===== config.mk =====
export PLATFORM = asap7
export DESIGN_NAME = bcd_to_binary_converter
export DESIGN_NICKNAME = d
export VERILOG_FILES = /design/src/rtl/bcd_conv_pkg.sv /design/src/rtl/mul10_add.sv /design/src/rtl/bcd_to_binary_converter.sv
export SDC_FILE = /design/constraint.sdc
export NUM_CORES = 1
export LEC_CHECK = 0
export BUFFER_PORTS_ARGS = -buffer_cell BUFx2_ASAP7_75t_R
export CAP_MARGIN = 20
export CORE_ASPECT_RATIO = 1.1
export CORE_MARGIN = 3
export CORE_UTILIZATION = 50
export CORNER = WC
export CTS_CLUSTER_DIAMETER = 40
export DETAILED_ROUTE_END_ITERATION = 8
export GPL_TIMING_DRIVEN = 0
export PLACE_DENSITY = 0.69
export SETUP_SLACK_MARGIN = 30.0
export SLEW_MARGIN = 20
export SYNTH_ARGS = -nofsm -noshare
export SYNTH_HDL_FRONTEND = slang
export SYNTH_SLANG_ARGS = --single-unit

===== constraint.sdc =====
# times in ps, capacitances in fF
create_clock -name clk -period 880 [get_ports clk]
set_input_delay 176 -clock clk [delete_from_list [all_inputs] [get_ports clk]]
set_output_delay 176 -clock clk [all_outputs]
set_load 1 [all_outputs]

===== src/rtl/bcd_conv_pkg.sv =====
// Purpose: shared types and constants for the BCD-to-binary converter.
// Latency: n/a (declarations only).
// Backpressure: n/a.
package bcd_conv_pkg;

  // Converter control states.
  typedef enum logic [1:0] {
    IDLE    = 2'd0,
    CONVERT = 2'd1,
    DONE    = 2'd2
  } state_e;

  localparam int BCD_DIGIT_W   = 4;
  localparam int BCD_MAX_DIGIT = 9;

  // Smallest binary width able to hold 10^num_digits - 1.
  function automatic int bcd_min_bin_width(input int num_digits);
    longint unsigned max_plus_one;
    max_plus_one = 64'd1;
    for (int i = 0; i < num_digits; i++) begin
      max_plus_one = max_plus_one * 64'd10;
    end
    return int'($clog2(max_plus_one));
  endfunction

endpackage


===== src/rtl/mul10_add.sv =====
// Purpose: combinational multiply-by-ten plus one BCD digit (one Horner step).
// Latency: combinational, zero cycles.
// Backpressure: none; pure function of its inputs.
module mul10_add
  import bcd_conv_pkg::*;
#(
  parameter int W = 14
) (
  input  logic [W-1:0]           i_acc,
  input  logic [BCD_DIGIT_W-1:0] i_digit,
  output logic [W-1:0]           o_value
);

  // Four guard bits keep the shift-add exact before narrowing back to W;
  // the width check in the parent guarantees the narrowing loses nothing.
  logic [W+3:0] w_acc_ext;
  logic [W+3:0] w_digit_ext;

  assign w_acc_ext   = {4'b0000, i_acc};
  assign w_digit_ext = {{W{1'b0}}, i_digit};

  // acc*10 as acc*8 + acc*2, then add the incoming digit.
  assign o_value = W'((w_acc_ext << 3) + (w_acc_ext << 1) + w_digit_ext);

endmodule


===== src/rtl/bcd_to_binary_converter.sv =====
// Purpose: packed multi-digit BCD to unsigned binary, Horner order, MSD first.
// Latency: done NUM_DIGITS+1 cycles after start (1 cycle when a digit is invalid).
// Backpressure: start is sampled only in IDLE; requests while busy are dropped.
module bcd_to_binary_converter
  import bcd_conv_pkg::*;
#(
  parameter int NUM_DIGITS = 4,
  parameter int BIN_WIDTH  = 14
) (
  input  logic                          clk,
  input  logic                          reset_n,
  input  logic                          sync_clr,
  input  logic                          start,
  input  logic [BCD_DIGIT_W*NUM_DIGITS-1:0] bcd_in,
  output logic                          busy,
  output logic                          done,
  output logic                          digit_error,
  output logic [BIN_WIDTH-1:0]          binary_value
);

  localparam int DW = BCD_DIGIT_W * NUM_DIGITS;
  localparam int CW = $clog2(NUM_DIGITS + 1);
  localparam logic [CW-1:0] LAST_CNT = CW'(NUM_DIGITS - 1);
  localparam logic [BCD_DIGIT_W-1:0] MAX_DIGIT = BCD_DIGIT_W'(BCD_MAX_DIGIT);

  // The accumulator must never wrap for the largest decimal input.
  if (BIN_WIDTH < bcd_min_bin_width(NUM_DIGITS)) begin : g_width_check
    $error("BIN_WIDTH too small to hold 10^NUM_DIGITS - 1");
  end

  state_e                 r_state;
  state_e                 w_state_nxt;
  logic [DW-1:0]          r_shift;
  logic [BIN_WIDTH-1:0]   r_acc;
  logic [BIN_WIDTH-1:0]   r_bin;
  logic [CW-1:0]          r_cnt;
  logic                   r_err;
  logic                   w_bad_digit;
  logic                   w_accept;
  logic                   w_last;
  logic [BIN_WIDTH-1:0]   w_mac;

  // Flag any nibble of the live input that is not a decimal digit.
  always_comb begin
    w_bad_digit = 1'b0;
    for (int i = 0; i < NUM_DIGITS; i++) begin
      if (bcd_in[i*BCD_DIGIT_W +: BCD_DIGIT_W] > MAX_DIGIT) begin
        w_bad_digit = 1'b1;
      end
    end
  end

  assign w_last = (r_cnt == LAST_CNT);

  // One Horner step on the most significant remaining digit.
  mul10_add #(
    .W (BIN_WIDTH)
  ) u_mul10_add (
    .i_acc   (r_acc),
    .i_digit (r_shift[DW-1 -: BCD_DIGIT_W]),
    .o_value (w_mac)
  );

  // State register.
  always_ff @(posedge clk or negedge reset_n) begin
    if (!reset_n) begin
      r_state <= IDLE;
    end else begin
      r_state <= w_state_nxt;
    end
  end

  // Next-state and decoded status outputs; sync_clr overrides everything.
  always_comb begin
    w_state_nxt = r_state;
    w_accept    = 1'b0;
    busy        = 1'b0;
    done        = 1'b0;
    case (r_state)
      IDLE: begin
        if (start) begin
          w_accept    = 1'b1;
          w_state_nxt = w_bad_digit ? DONE : CONVERT;
        end
      end
      CONVERT: begin
        busy = 1'b1;
        if (w_last) begin
          w_state_nxt = DONE;
        end
      end
      DONE: begin
        busy        = 1'b1;
        done        = 1'b1;
        w_state_nxt = IDLE;
      end
      default: begin
        w_state_nxt = IDLE;
      end
    endcase
    if (sync_clr) begin
      w_state_nxt = IDLE;
      w_accept    = 1'b0;
    end
  end

  // Capture digits on accept, then accumulate one digit per cycle.
  always_ff @(posedge clk or negedge reset_n) begin
    if (!reset_n) begin
      r_shift <= '0;
      r_acc   <= '0;
      r_cnt   <= '0;
      r_err   <= 1'b0;
      r_bin   <= '0;
    end else if (sync_clr) begin
      r_shift <= '0;
      r_acc   <= '0;
      r_cnt   <= '0;
      r_err   <= 1'b0;
      r_bin   <= '0;
    end else if (w_accept) begin
      // Invalid input skips conversion, so the result reads as zero.
      r_shift <= bcd_in;
      r_acc   <= '0;
      r_cnt   <= '0;
      r_err   <= w_bad_digit;
      r_bin   <= '0;
    end else if (r_state == CONVERT) begin
      r_acc   <= w_mac;
      r_shift <= r_shift << BCD_DIGIT_W;
      r_cnt   <= r_cnt + CW'(1);
      if (w_last) begin
        r_bin <= w_mac;
      end
    end
  end

  assign digit_error  = r_err;
  assign binary_value = r_bin;

endmodule


Word level (Yosys, flattened, before mapping)
Cells that the tools add are included.
Operators by class
  $add $sub $neg: 3
  magnitude comparators: 4
  equality and inequality tests: 5
  muxes and demuxes: 29
  reduce and logical (&&, ||, !) cells: 7
Operator list (count)
  14-bit two-way mux: 4
  16-bit two-way mux: 3
  13-bit two-way mux: 3
  4-bit greater-than comparator (second input constant): 4
  14-bit adder: 1
  14-bit by 4-bit adder with 14-bit output: 1
  1-bit two-way mux: 11
  3-bit two-way mux: 3
  2-bit two-way mux: 4
  3-bit inequality test (second input constant): 2
  3-bit nonzero test: 2
  2-bit case mux with 2 select lines: 1
  2-bit AND reduction: 2
  3-bit by 1-bit adder with 3-bit output (second input constant): 1
  3-bit by 2-bit == test with 1-bit output (second input constant): 1
  2-bit by 1-bit == test with 1-bit output (second input constant): 1
  2-bit == test (second input constant): 1
  2-bit zero test: 1
  2-bit nonzero test: 1
  2-bit OR reduction: 1
Word-level totals
  flip-flop bits (word level): 49
  bits of input ports: 20
  output and inout bits: 17

Longest topological paths before layout
Gate-level depths: netlist (run 1).
  word-level depth: 9
  depth in mapped cells: 10

By module
A second synthesis (run 1) with hierarchy kept.
Unflattened totals
  cells, all modules: 353
  area, all modules: 48.770 um^2
By module, submodules not included
  bcd_to_binary_converter: times used 1, cells an instance 200, area an instance 32.776 um^2
  mul10_add: times used 1, cells an instance 153, area an instance 15.994 um^2

Least setup slack after synthesis (run 1)
OpenSTA, ideal clock, no wires.
  path kind: register -> register
  start point: reg r_acc[5]
  end point: reg r_bin[11], in the netlist binary_value[11]
  library setup time: 34.4 ps
  arrival time: 620.3 ps
  required time: 845.6 ps
  slack: 225.2 ps
  stages on the path, launching flop included: 11
  clock period less this slack: 654.8 ps
  cells stage by stage: DFFASRHQNx1 > BUFx2 > INVx1 > FAx1 > INVx1 > AND3x1 > OA211x2 > OA222x2 > AOI211x1 > XNOR2x2 > AO31x2
Between the ends
  cells in the longest elaborated chain, start to end: 6
Ends and longest elaborated chain
  start, declared: line bcd_to_binary_converter.sv:34  | logic [BIN_WIDTH-1:0] r_acc;
  start signal, assigned: line bcd_to_binary_converter.sv:129  | r_acc <= w_mac;
  14-bit adder: line mul10_add.sv:23  | assign o_value = W'((w_acc_ext << 3) + (w_acc_ext << 1) + w_digit_ext);
  14-bit by 4-bit adder with 14-bit output: line mul10_add.sv:23
  14-bit two-way mux: line bcd_to_binary_converter.sv:132  | if (w_last) begin
  14-bit two-way mux: line bcd_to_binary_converter.sv:128  | end else if (r_state == CONVERT) begin
  14-bit two-way mux: line bcd_to_binary_converter.sv:121  | end else if (w_accept) begin
  14-bit two-way mux: line bcd_to_binary_converter.sv:115  | end else if (sync_clr) begin
  end signal, assigned: line bcd_to_binary_converter.sv:133  | r_bin <= w_mac;
  end, declared: line bcd_to_binary_converter.sv:35  | logic [BIN_WIDTH-1:0] r_bin;
No other way between the ends. The select of a mux whose other input is x is not followed.
A chain may end at the register's enable or synchronous reset.

Final worst setup path (run 1)
Same ends and word-level chain as after synthesis.

==> results.cfg, run 1 <==
[sta]
skew_ps = 9.235
tns_ps = 0
finalCritPeriodShare = 0.8267
setup_violations = 0
rsz0062_at_grt = false
hold_viol = 0
fin_ws_ps = 152.5
drv_slew = 0
max_freq_mhz = 1375
finalCriticalPeriod_ps = 727.5
worstMarginPinSlew_ps = 198.9
slew_headroom = 0.3785
holdWs_ps = 70.83

[clock_tree]
cts_hold_buffers = 0
cts_tree = done
cts_setup_buffers = 0
clkTransAtPathRegs_ps = 67
ctsLongestPathBuffers = 2
clk_root_buffer_cell = BUFx2
ctsResizeCount = 0
htreeDepth = 2
numCtsBuffers = 5
cts.sinks = 49
insertion_delay_ps = 86

[global_route]
grt_pass1_vias = 3175
grt_usage = 0.04875
grt_pass1_wl_um = 1617
grt-ovfl-total = 0
grt_max_degree = 25

[worst_setup_path]
crit_arrival_ps = 788
rr_endpoint = binary_value[11]$_DFFE_PN0P_
critPathLaunchType = register
cp-end-kind = register
reg2reg_depth = 10
crit_path_max_incr_delay_ps = 176
criticalPathCategory = register to register
slowest_stage = FAx1
cp-startpoint = r_acc[5]$_DFFE_PN0P_
crit_top_cell = INVx1
reg2reg_setup_slack_ps = 152
critical_path.cell_chain = BUFx2 > INVx1 > FAx1 > INVx1 > AND3x1 > OA211x2 > OA222x2 > AOI211x1 > XNOR2x2 > AO31x2
crit_end = binary_value[11]$_DFFE_PN0P_
crit_path_max_fanout = 10
rr_startpoint = r_acc[5]$_DFFE_PN0P_
cp_data_required_time_ps = 940

[routing]
drt-wirelength-per-cell_um = 1.963
drc = 0
wirelength_m2_um = 341
vias = 3297
wl_m3_um = 528
first_pass_iters = 3
wl_um = 1001
ant_nets = 0
dr_wl_m4_um = 102
avgViaCountPerCell = 6.465
drt_iter0_drc = 83

[layout]
n_antenna_cell = 0
area.growth.synth_to_final_pct = 16.55
n_fill_cell = 535
final_cell_mix = 67 x BUFx2, 49 x DFFASRHQNx1, 49 x TIEHIx1
nNetsFinal = 457
final_common_cell = BUFx2
drive_above_1_share = 0.3234

[placement]
numPortBuffers = 36
pre_cts_ws_ps = 173.5
hpwlAfterDp_um = 799
gp_congestion = 0.5571

[logic_synthesis]
avgSynthCellArea_um2 = 0.1427
synth_ff_type = DFFASRHQNx1
synthCells = 342
netlist_area_um2 = 48.81
synth-seq-cells = 49
synth_cell_types = 36
synthDominantCellAreaShare = 0.3805
yosysTopAreaCell = DFFASRHQNx1
ys_top_cells_by_area = DFFASRHQNx1 38%, XNOR2x2 5.6%, OAI22x1 5.4%, OAI21x1 5.3%, BUFx2 3.9%
synth-async-reset-ratio = 1.000
ys_seq_area_frac = 0.3805
yosys_warnings = 1

[run]
maxCapViolCount = 0

[status]
status = finished, final reports clean

[pwr]
leakage_nw = 655.3
powerDensity_nw_per_um2 = 1327
ir_drop_mv = 0.7601

[die]
die_area_um2 = 252.3
initial_core_util = 0.5200
io_pins = 37
die_w_um = 15.42
rows = 37
fp.coreArea_um2 = 93.87
die_y_um = 16.36

[hold_path]
hold_class = input port to async pin
-- power by group --
group / leakage [nW] / internal [W] / switching, W
clock network: 10.0 / 0.00000884 / 0.0000163
logic: 555 / 0.00000647 / 0.0000102
registers: 90.6 / 0.0000315 / 0.00000150
total: 655 / 0.0000468 / 0.0000280
-- cells by family after synthesis --
kind of cell	share of synthesized area
xor gates and xnor gates	0.1030
buffers and inverters	0.08154
AOI/OAI and AO/OA	0.2596
adders and majority gates	0.01643
DFF	0.3805
other	0.0008961
and+or+nand+nor	0.1580
-- worst min path at each step --
stage,cells past startpoint,to,startpoint
after floorplan,1,r_shift[4]$_DFFE_PN0P_,r_shift[4]$_DFFE_PN0P_
after global placement,1,r_shift[4]$_DFFE_PN0P_,r_shift[4]$_DFFE_PN0P_
after detailed placement,1,binary_value[12]$_DFFE_PN0P_,binary_value[12]$_DFFE_PN0P_
after CTS,1,binary_value[10]$_DFFE_PN0P_,reset_n
after global routing,1,r_acc[5]$_DFFE_PN0P_,reset_n
final,1,binary_value[10]$_DFFE_PN0P_,reset_n
-- stage by stage --
| stage | std cells | cell area, um^2 | utilization | total power (W) |
|---|---|---|---|---|
| final | 510 | 56.89 | 0.6061 | 0.00007547 |
| after global routing | 510 | 56.89 | 0.6061 | 0.00007871 |
| after CTS | 510 | 56.89 | 0.6061 | 0.00007615 |
| after detailed placement | 502 | 56.21 | 0.5988 | 0.00005135 |
| after global placement | 500 | 55.70 | 0.5934 | 0.00005063 |
| after floorplan | 390 | 50.91 | - | 0.00004602 |
-- worst max-delay path: cells and delay by family, from the launching register on --
family / cells / cell delay (ps)
adder cells (fa/ha/maj): 1 / 176
XOR/XNOR: 1 / 53
AND/OR/NAND/NOR: 1 / 45
flip-flops: 1 / 113
buffers and inverters: 3 / 151
AO/OA/AOI/OAI: 4 / 163
-- final cells by class --
cell class              count  area [um^2]  share of cell area
clock inverters             1      0.07290            0.001281
well taps                  74        2.158             0.03793
flip-flops and latches     49        18.57              0.3265
repair buffers             38        3.135             0.05510
multi-input cells         229        26.21              0.4608
plain buffers              31        2.566             0.04511
inverters                  32        1.414             0.02486
clock buffers               7       0.6124             0.01076
tie cells                  49        2.143             0.03767
-- per-layer routing --
layer	vias to the layer above	share of wire	track usage
M1	1286	-	-
M2	1846	0.34	0.09372
M3	141	0.53	0.1069
M4	24	0.10	0.02328
M5	0	0.028	0.01140
M6	0	0	0
M7	-	0	0
-- registers in the layout, indices dropped and copies added (netlist names) --
name          flops
binary_value     14
digit_error       1
r_acc            13
r_cnt             3
r_shift          16
r_state           2
-- synthesized netlist by cell type, types with 2 or more instances --
cell type,number
MAJx2,3
AOI21x1,15
INVx1,31
AND2x2,6
OR3x1,14
OA21x2,6
OA211x2,8
AO21x1,21
AND3x1,13
XNOR2x2,17
FAx1,2
NAND2x1,21
OR2x2,9
DFFASRHQNx1,49
OAI21x1,22
AO32x1,10
OAI22x1,18
BUFx2,26
XOR2x2,10
AND4x1,3
BUFx6f,4
NOR2x1,18
XNOR2x1,3
(Power assumes the default switching activity.)
==> run 2, diff against run 1 <==
- ABC_AREA: not set -> 1
- clock period: 880 -> 750 ps (I/O delays scaled with it)
==> run 2 against run 1 <==
  * Area after synthesis decreased by 2.1%
  * Highest routed layer unchanged
  * Fmax increased by 13%
  * Clock skew increased by 1.8 ps
  * Critical path depth unchanged
  * Sequential cell count unchanged
  * Clock power increased by 17%
  * Synthesized cell count increased by 5.8%
  * Register-to-register slack got worse by 46 ps
  * First-iteration DRC count decreased by 8.4%
  * Critical endpoint unchanged
  * Global-route usage decreased by 0.068 points
  * Die area decreased by 1.3%
  * Sequential share of layout area increased by 0.62 points
==> results.cfg, run 2 <==
[clock_tree]
clkTransAtPathRegs_ps = 69
cts.sinks = 49
clk_root_buffer_cell = BUFx2
cts_setup_buffers = 0
numCtsBuffers = 5
cts_tree = done
htreeDepth = 2
cts_hold_buffers = 0
insertion_delay_ps = 86
ctsResizeCount = 0
ctsLongestPathBuffers = 2

[layout]
seqCellArea_um2 = 18.57
largest_register = r_shift
n_antenna_cell = 0
final_cell_mix = 68 x INVx1, 57 x BUFx2, 49 x DFFASRHQNx1, 49 x TIEHIx1, 32 x NOR2x1
largest_reg_flops = 16
postLayoutCellArea_um2 = 55.83
fin_util = 0.6017
multi_input_area_um2 = 24.44
nNetsFinal = 477
final_common_cell = INVx1
n_fill_cell = 531
drive_above_1_share = 0.2675
area.growth.synth_to_final_pct = 16.77

[worst_setup_path]
slowest_stage = FAx1
crit_buf_inv = 1
reg2reg_depth = 10
cp-end-kind = register
criticalPathCategory = register to register
critical_path.cell_chain = FAx1 > NAND2x1 > NAND2x1 > OAI21x1 > INVx1 > AOI21x1 > OAI21x1 > AOI21x1 > NAND2x1 > AOI21x1
crit_path_max_fanout = 4
cp.depth = 10
cpLargestDelayFamily = adder cells
critPathLaunchType = register
crit_path_max_incr_delay_ps = 180
cp_data_required_time_ps = 805
crit_arrival_ps = 698

[logic_synthesis]
synth-async-reset-ratio = 1.000
synthCells = 362
synth_comb_area_leader = compound AO/OA/AOI/OAI gates
synth_ff_type = DFFASRHQNx1
synthDominantCellAreaShare = 0.3885
ys_top_cells_by_area = DFFASRHQNx1 39%, OAI21x1 7.1%, INVx1 6.2%, NOR2x1 5.9%, XOR2x2 5.4%
synth_cell_types = 32
avgSynthCellArea_um2 = 0.1321
netlist_area_um2 = 47.81
synth_compound_area_frac = 0.2400
yosys.area_share.simple = 0.1818
synth_most_common_cell = INVx1
synth_common_cells = 68 x INVx1, 49 x DFFASRHQNx1, 32 x NOR2x1, 29 x OAI21x1, 26 x NAND2x1
ys_seq_area_frac = 0.3885
synth-xor-area-share = 0.07807
synthAdderAreaFrac = 0.01128
yosys_warnings = 1
yosysTopAreaCell = DFFASRHQNx1
synth-seq-cells = 49

[status]
status = finished, final reports clean

[hold_path]
hold_class = input port to async pin

[routing]
wl_um = 987
wl_m3_um = 484
drt-wirelength-per-cell_um = 1.862
drc = 0
drt_iter0_drc = 76
ant_nets = 0
wirelength_m2_um = 342
first_pass_iters = 4
dr_wl_m4_um = 116
avgViaCountPerCell = 6.357
vias = 3369

[placement]
numPortBuffers = 36
gp_congestion = 0.5356
hpwlAfterDp_um = 811
place_area_um2 = 55.14

[sta]
finalCriticalPeriod_ps = 643.7
hold_viol = 0
holdWs_ps = 49.68
drv_slew = 0
tns_ps = 0
setup_violations = 0
worstMarginPinSlew_ps = 191.4
finalCritPeriodShare = 0.8583
rsz0062_at_grt = false
max_freq_mhz = 1554
skew_ps = 11.01
slew_headroom = 0.4018

[run]
maxCapViolCount = 0

[die]
io_pins = 37
fp.coreArea_um2 = 92.79
rows = 37
die_area_um2 = 249.1
die_w_um = 15.32
initial_core_util = 0.5152
die_y_um = 16.26

[global_route]
grt-ovfl-total = 0
grt_use_m3 = 0.09531
grt.busiest_layer = M2
grt_max_degree = 19
grt_usage = 0.04807
global_route.usage.m2 = 0.1001
grt_pass1_vias = 3126
grt_pass1_wl_um = 1540
use_m4 = 0.02234

[pwr]
leakage_nw = 592.8
ir_drop_mv = 0.6992
powerDensity_nw_per_um2 = 1897
power_w = 0.0001059
[run 2: logic make-up after synthesis]
group,count (synthesis)
compound gates,100
xor+xnor,23
fa+ha+maj,3
buf+inv,90
flops,49
other cells,1
simple gates,96
[run 2: metrics by stage]
step | setup slack [ps] | instances
2_1_floorplan | 187.2 | 410
3_3_place_gp | 127.5 | 520
3_5_place_dp | 120.2 | 522
4_1_cts | 106.1 | 530
5_1_grt | 78.18 | 530
6_report | 106.3 | 530
[run 2: path summary, 6_finish.rpt]
path | start | slack, ps | endpoint
setup / recovery | r_acc[2]$_DFFE_PN0P_ | 106 | binary_value[11]$_DFFE_PN0P_
hold / removal | reset_n | 50 | binary_value[1]$_DFFE_PN0P_
setup reg to reg | r_acc[2]$_DFFE_PN0P_ | 106 | binary_value[11]$_DFFE_PN0P_
hold reg to reg | r_cnt[1]$_DFFE_PN0P_ | 84 | r_cnt[1]$_DFFE_PN0P_
max in group asynchronous | reset_n | 549 | r_acc[12]$_DFFE_PN0P_
min in group clk | r_cnt[1]$_DFFE_PN0P_ | 84 | r_cnt[1]$_DFFE_PN0P_
[run 2: routing by layer]
layer / vias up / share of wire
M7: - / 0
M1: 1291 / -
M3: 185 / 0.49
M4: 27 / 0.12
M6: 0 / 0
M5: 0 / 0.045
M2: 1866 / 0.35
[run 2: cell type report]
type / count / share of cell area
buffer: 20 / 0.02977
clock buffer: 7 / 0.01097
clock inverter: 1 / 0.001306
inverter: 70 / 0.05537
multi-input combinational: 222 / 0.4377
sequential: 49 / 0.3327
tap: 74 / 0.03865
tie: 49 / 0.03839
timing repair buffer: 38 / 0.05511
[run 2: where the power goes]
part	total, W	internal (W)	switching (W)	leakage [nW]
Clock	0.0000294	0.0000104	0.0000190	10.0
Sequential	0.0000465	0.0000434	0.00000300	95.7
Combinational	0.0000300	0.0000128	0.0000167	487
Total	0.000106	0.0000666	0.0000387	593
==> run 3, diff against run 2 <==
- REMOVE_ABC_BUFFERS: not set -> 1
==> run 3 against run 2 <==
  * Clock skew is 0.93 ps higher
  * Worst hold slack worse by 12 ps
  * Combinational power is 3% lower
  * Global-route usage is 0.058 points lower
  * Critical path type unchanged
  * Critical endpoint is now r_acc[11]$_DFFE_PN0P_
  * Largest cell class unchanged
==> results.cfg, run 3 (synthesized netlist as in run 2, its figures left out) <==
[pwr]
internal_power_w = 0.00006308
ir_drop_mv = 0.7269
swShare = 0.3889
leakage_nw = 568.9
switchingPower_w = 0.00004050
pwr-share-clk = 0.271
power_frac_comb = 0.280
power_frac_seq = 0.449
powerDensity_nw_per_um2 = 1902

[worst_setup_path]
rr_startpoint = r_acc[2]$_DFFE_PN0P_
crit_path_max_incr_delay_ps = 172
slowest_stage = FAx1
critical_path.cell_chain = FAx1 > NAND2x1 > NAND2x1 > OAI21x1 > INVx1 > AOI21x1 > OAI21x1 > AOI21x1 > NAND2x1 > AOI21x1
critPathLaunchType = register
criticalPathCategory = register to register
crit_arrival_ps = 697
cp_data_required_time_ps = 809
cpLargestDelayFamily = adder cells
cp-end-kind = register
crit_path_max_fanout = 4
crit_buf_inv = 1
cp-startpoint = r_acc[2]$_DFFE_PN0P_

[global_route]
grt_usage = 0.04749
grt_pass1_wl_um = 1535
grt-ovfl-total = 0
grt_use_m3 = 0.09948
use_m4 = 0.02490
global_route.usage.m2 = 0.09398
grt_max_degree = 24
grt_pass1_vias = 3182
grt.busiest_layer = M3

[sta]
slew_headroom = 0.2910
fin_ws_ps = 111.8
finalCritPeriodShare = 0.8510
worstMarginPinSlew_ps = 226.9
max_freq_mhz = 1567
drv_slew = 0
hold_viol = 0
setup_violations = 0
tns_ps = 0
finalCriticalPeriod_ps = 638.2
skew_ps = 11.94
rsz0062_at_grt = false

[layout]
final_common_cell = INVx1
largest_register = r_shift
drive_above_1_share = 0.2409
fin_util = 0.5900
final_cell_mix = 68 x INVx1, 49 x DFFASRHQNx1, 49 x TIEHIx1
area.growth.synth_to_final_pct = 14.52
largest_reg_flops = 16
final_cells = 514
nNetsFinal = 461
postLayoutCellArea_um2 = 54.75
n_antenna_cell = 0

[routing]
vias = 3227
ant_nets = 0
wl_um = 963
drt-wirelength-per-cell_um = 1.874
drt_iter0_drc = 94
first_pass_iters = 4
avgViaCountPerCell = 6.278
drc = 0

[placement]
place_area_um2 = 54.12
gp_congestion = 0.5577
place_inst = 506
numPortBuffers = 36
pre_cts_ws_ps = 124.1
hpwlAfterDp_um = 771.2

[clock_tree]
cts_hold_buffers = 0
numCtsBuffers = 5
insertion_delay_ps = 90
cts_tree = done
htreeDepth = 2
ctsLongestPathBuffers = 2
cts.sinks = 49
clkTransAtPathRegs_ps = 74
cts_setup_buffers = 0
clk_root_buffer_cell = BUFx2
ctsResizeCount = 0

[run]
maxCapViolCount = 0

[die]
die_w_um = 15.32
io_pins = 37
initial_core_util = 0.5152
rows = 37
die_y_um = 16.26
fp.coreArea_um2 = 92.79
die_area_um2 = 249.1

[hold_path]
hold_class = input port to async pin

[status]
status = finished, final reports clean
==> run 3: cell types whose count changed in the layout (fill, tap and decap cells not counted), sizes merged <==
cell and change:
INV +2, BUF -18
==> run 3: layout make-up <==
type / count / area, um^2
Sequential cell: 49 / 18.57
Clock inverter: 3 / 0.2624
Fill cell: 555 / 38.04
Tap cell: 74 / 2.158
Multi-Input combinational cell: 222 / 24.44
Clock buffer: 5 / 0.3645
Timing Repair Buffer: 42 / 3.718
Inverter: 70 / 3.091
Tie cell: 49 / 2.143
==> run 3: metal layers <==
metal	part of all wire	routed length, um	vias up
M1	-	-	1260
M2	0.34	328	1795
M3	0.51	490	145
M4	0.12	116	27
M5	0.028	27	0
M6	0	0	0
M7	0	0	-
==> run 3: power groups by stage <==
stage	clock network, W	registers, W	logic (W)
floorplan	0	0.0000476	0.0000211
global placement	0	0.0000480	0.0000275
detailed placement	0	0.0000481	0.0000291
CTS	0.0000288	0.0000468	0.0000293
global route	0.0000307	0.0000471	0.0000308
finish	0.0000282	0.0000468	0.0000292
==> run 3: worst paths after layout <==
path | end | slack [ps] | cells past startpoint
max reg2reg | r_acc[11]$_DFFE_PN0P_ | 112 | 10
max | r_acc[11]$_DFFE_PN0P_ | 112 | 10
min | binary_value[5]$_DFFE_PN0P_ | 37 | 1
max in group asynchronous | r_acc[8]$_DFFE_PN0P_ | 630 | 2
min in group clk | r_shift[0]$_DFFE_PN0P_ | 73 | 2
min reg2reg | binary_value[7]$_DFFE_PN0P_ | 82 | 1
==> run 3: through the flow <==
step,power (W),hold slack [ps]
after detailed placement,0.00007726,83.17
after global placement,0.00007551,83.29
after global routing,0.0001086,25.41
final,0.0001042,37.43
after CTS,0.0001049,32.33
after floorplan,0.00006870,79.88
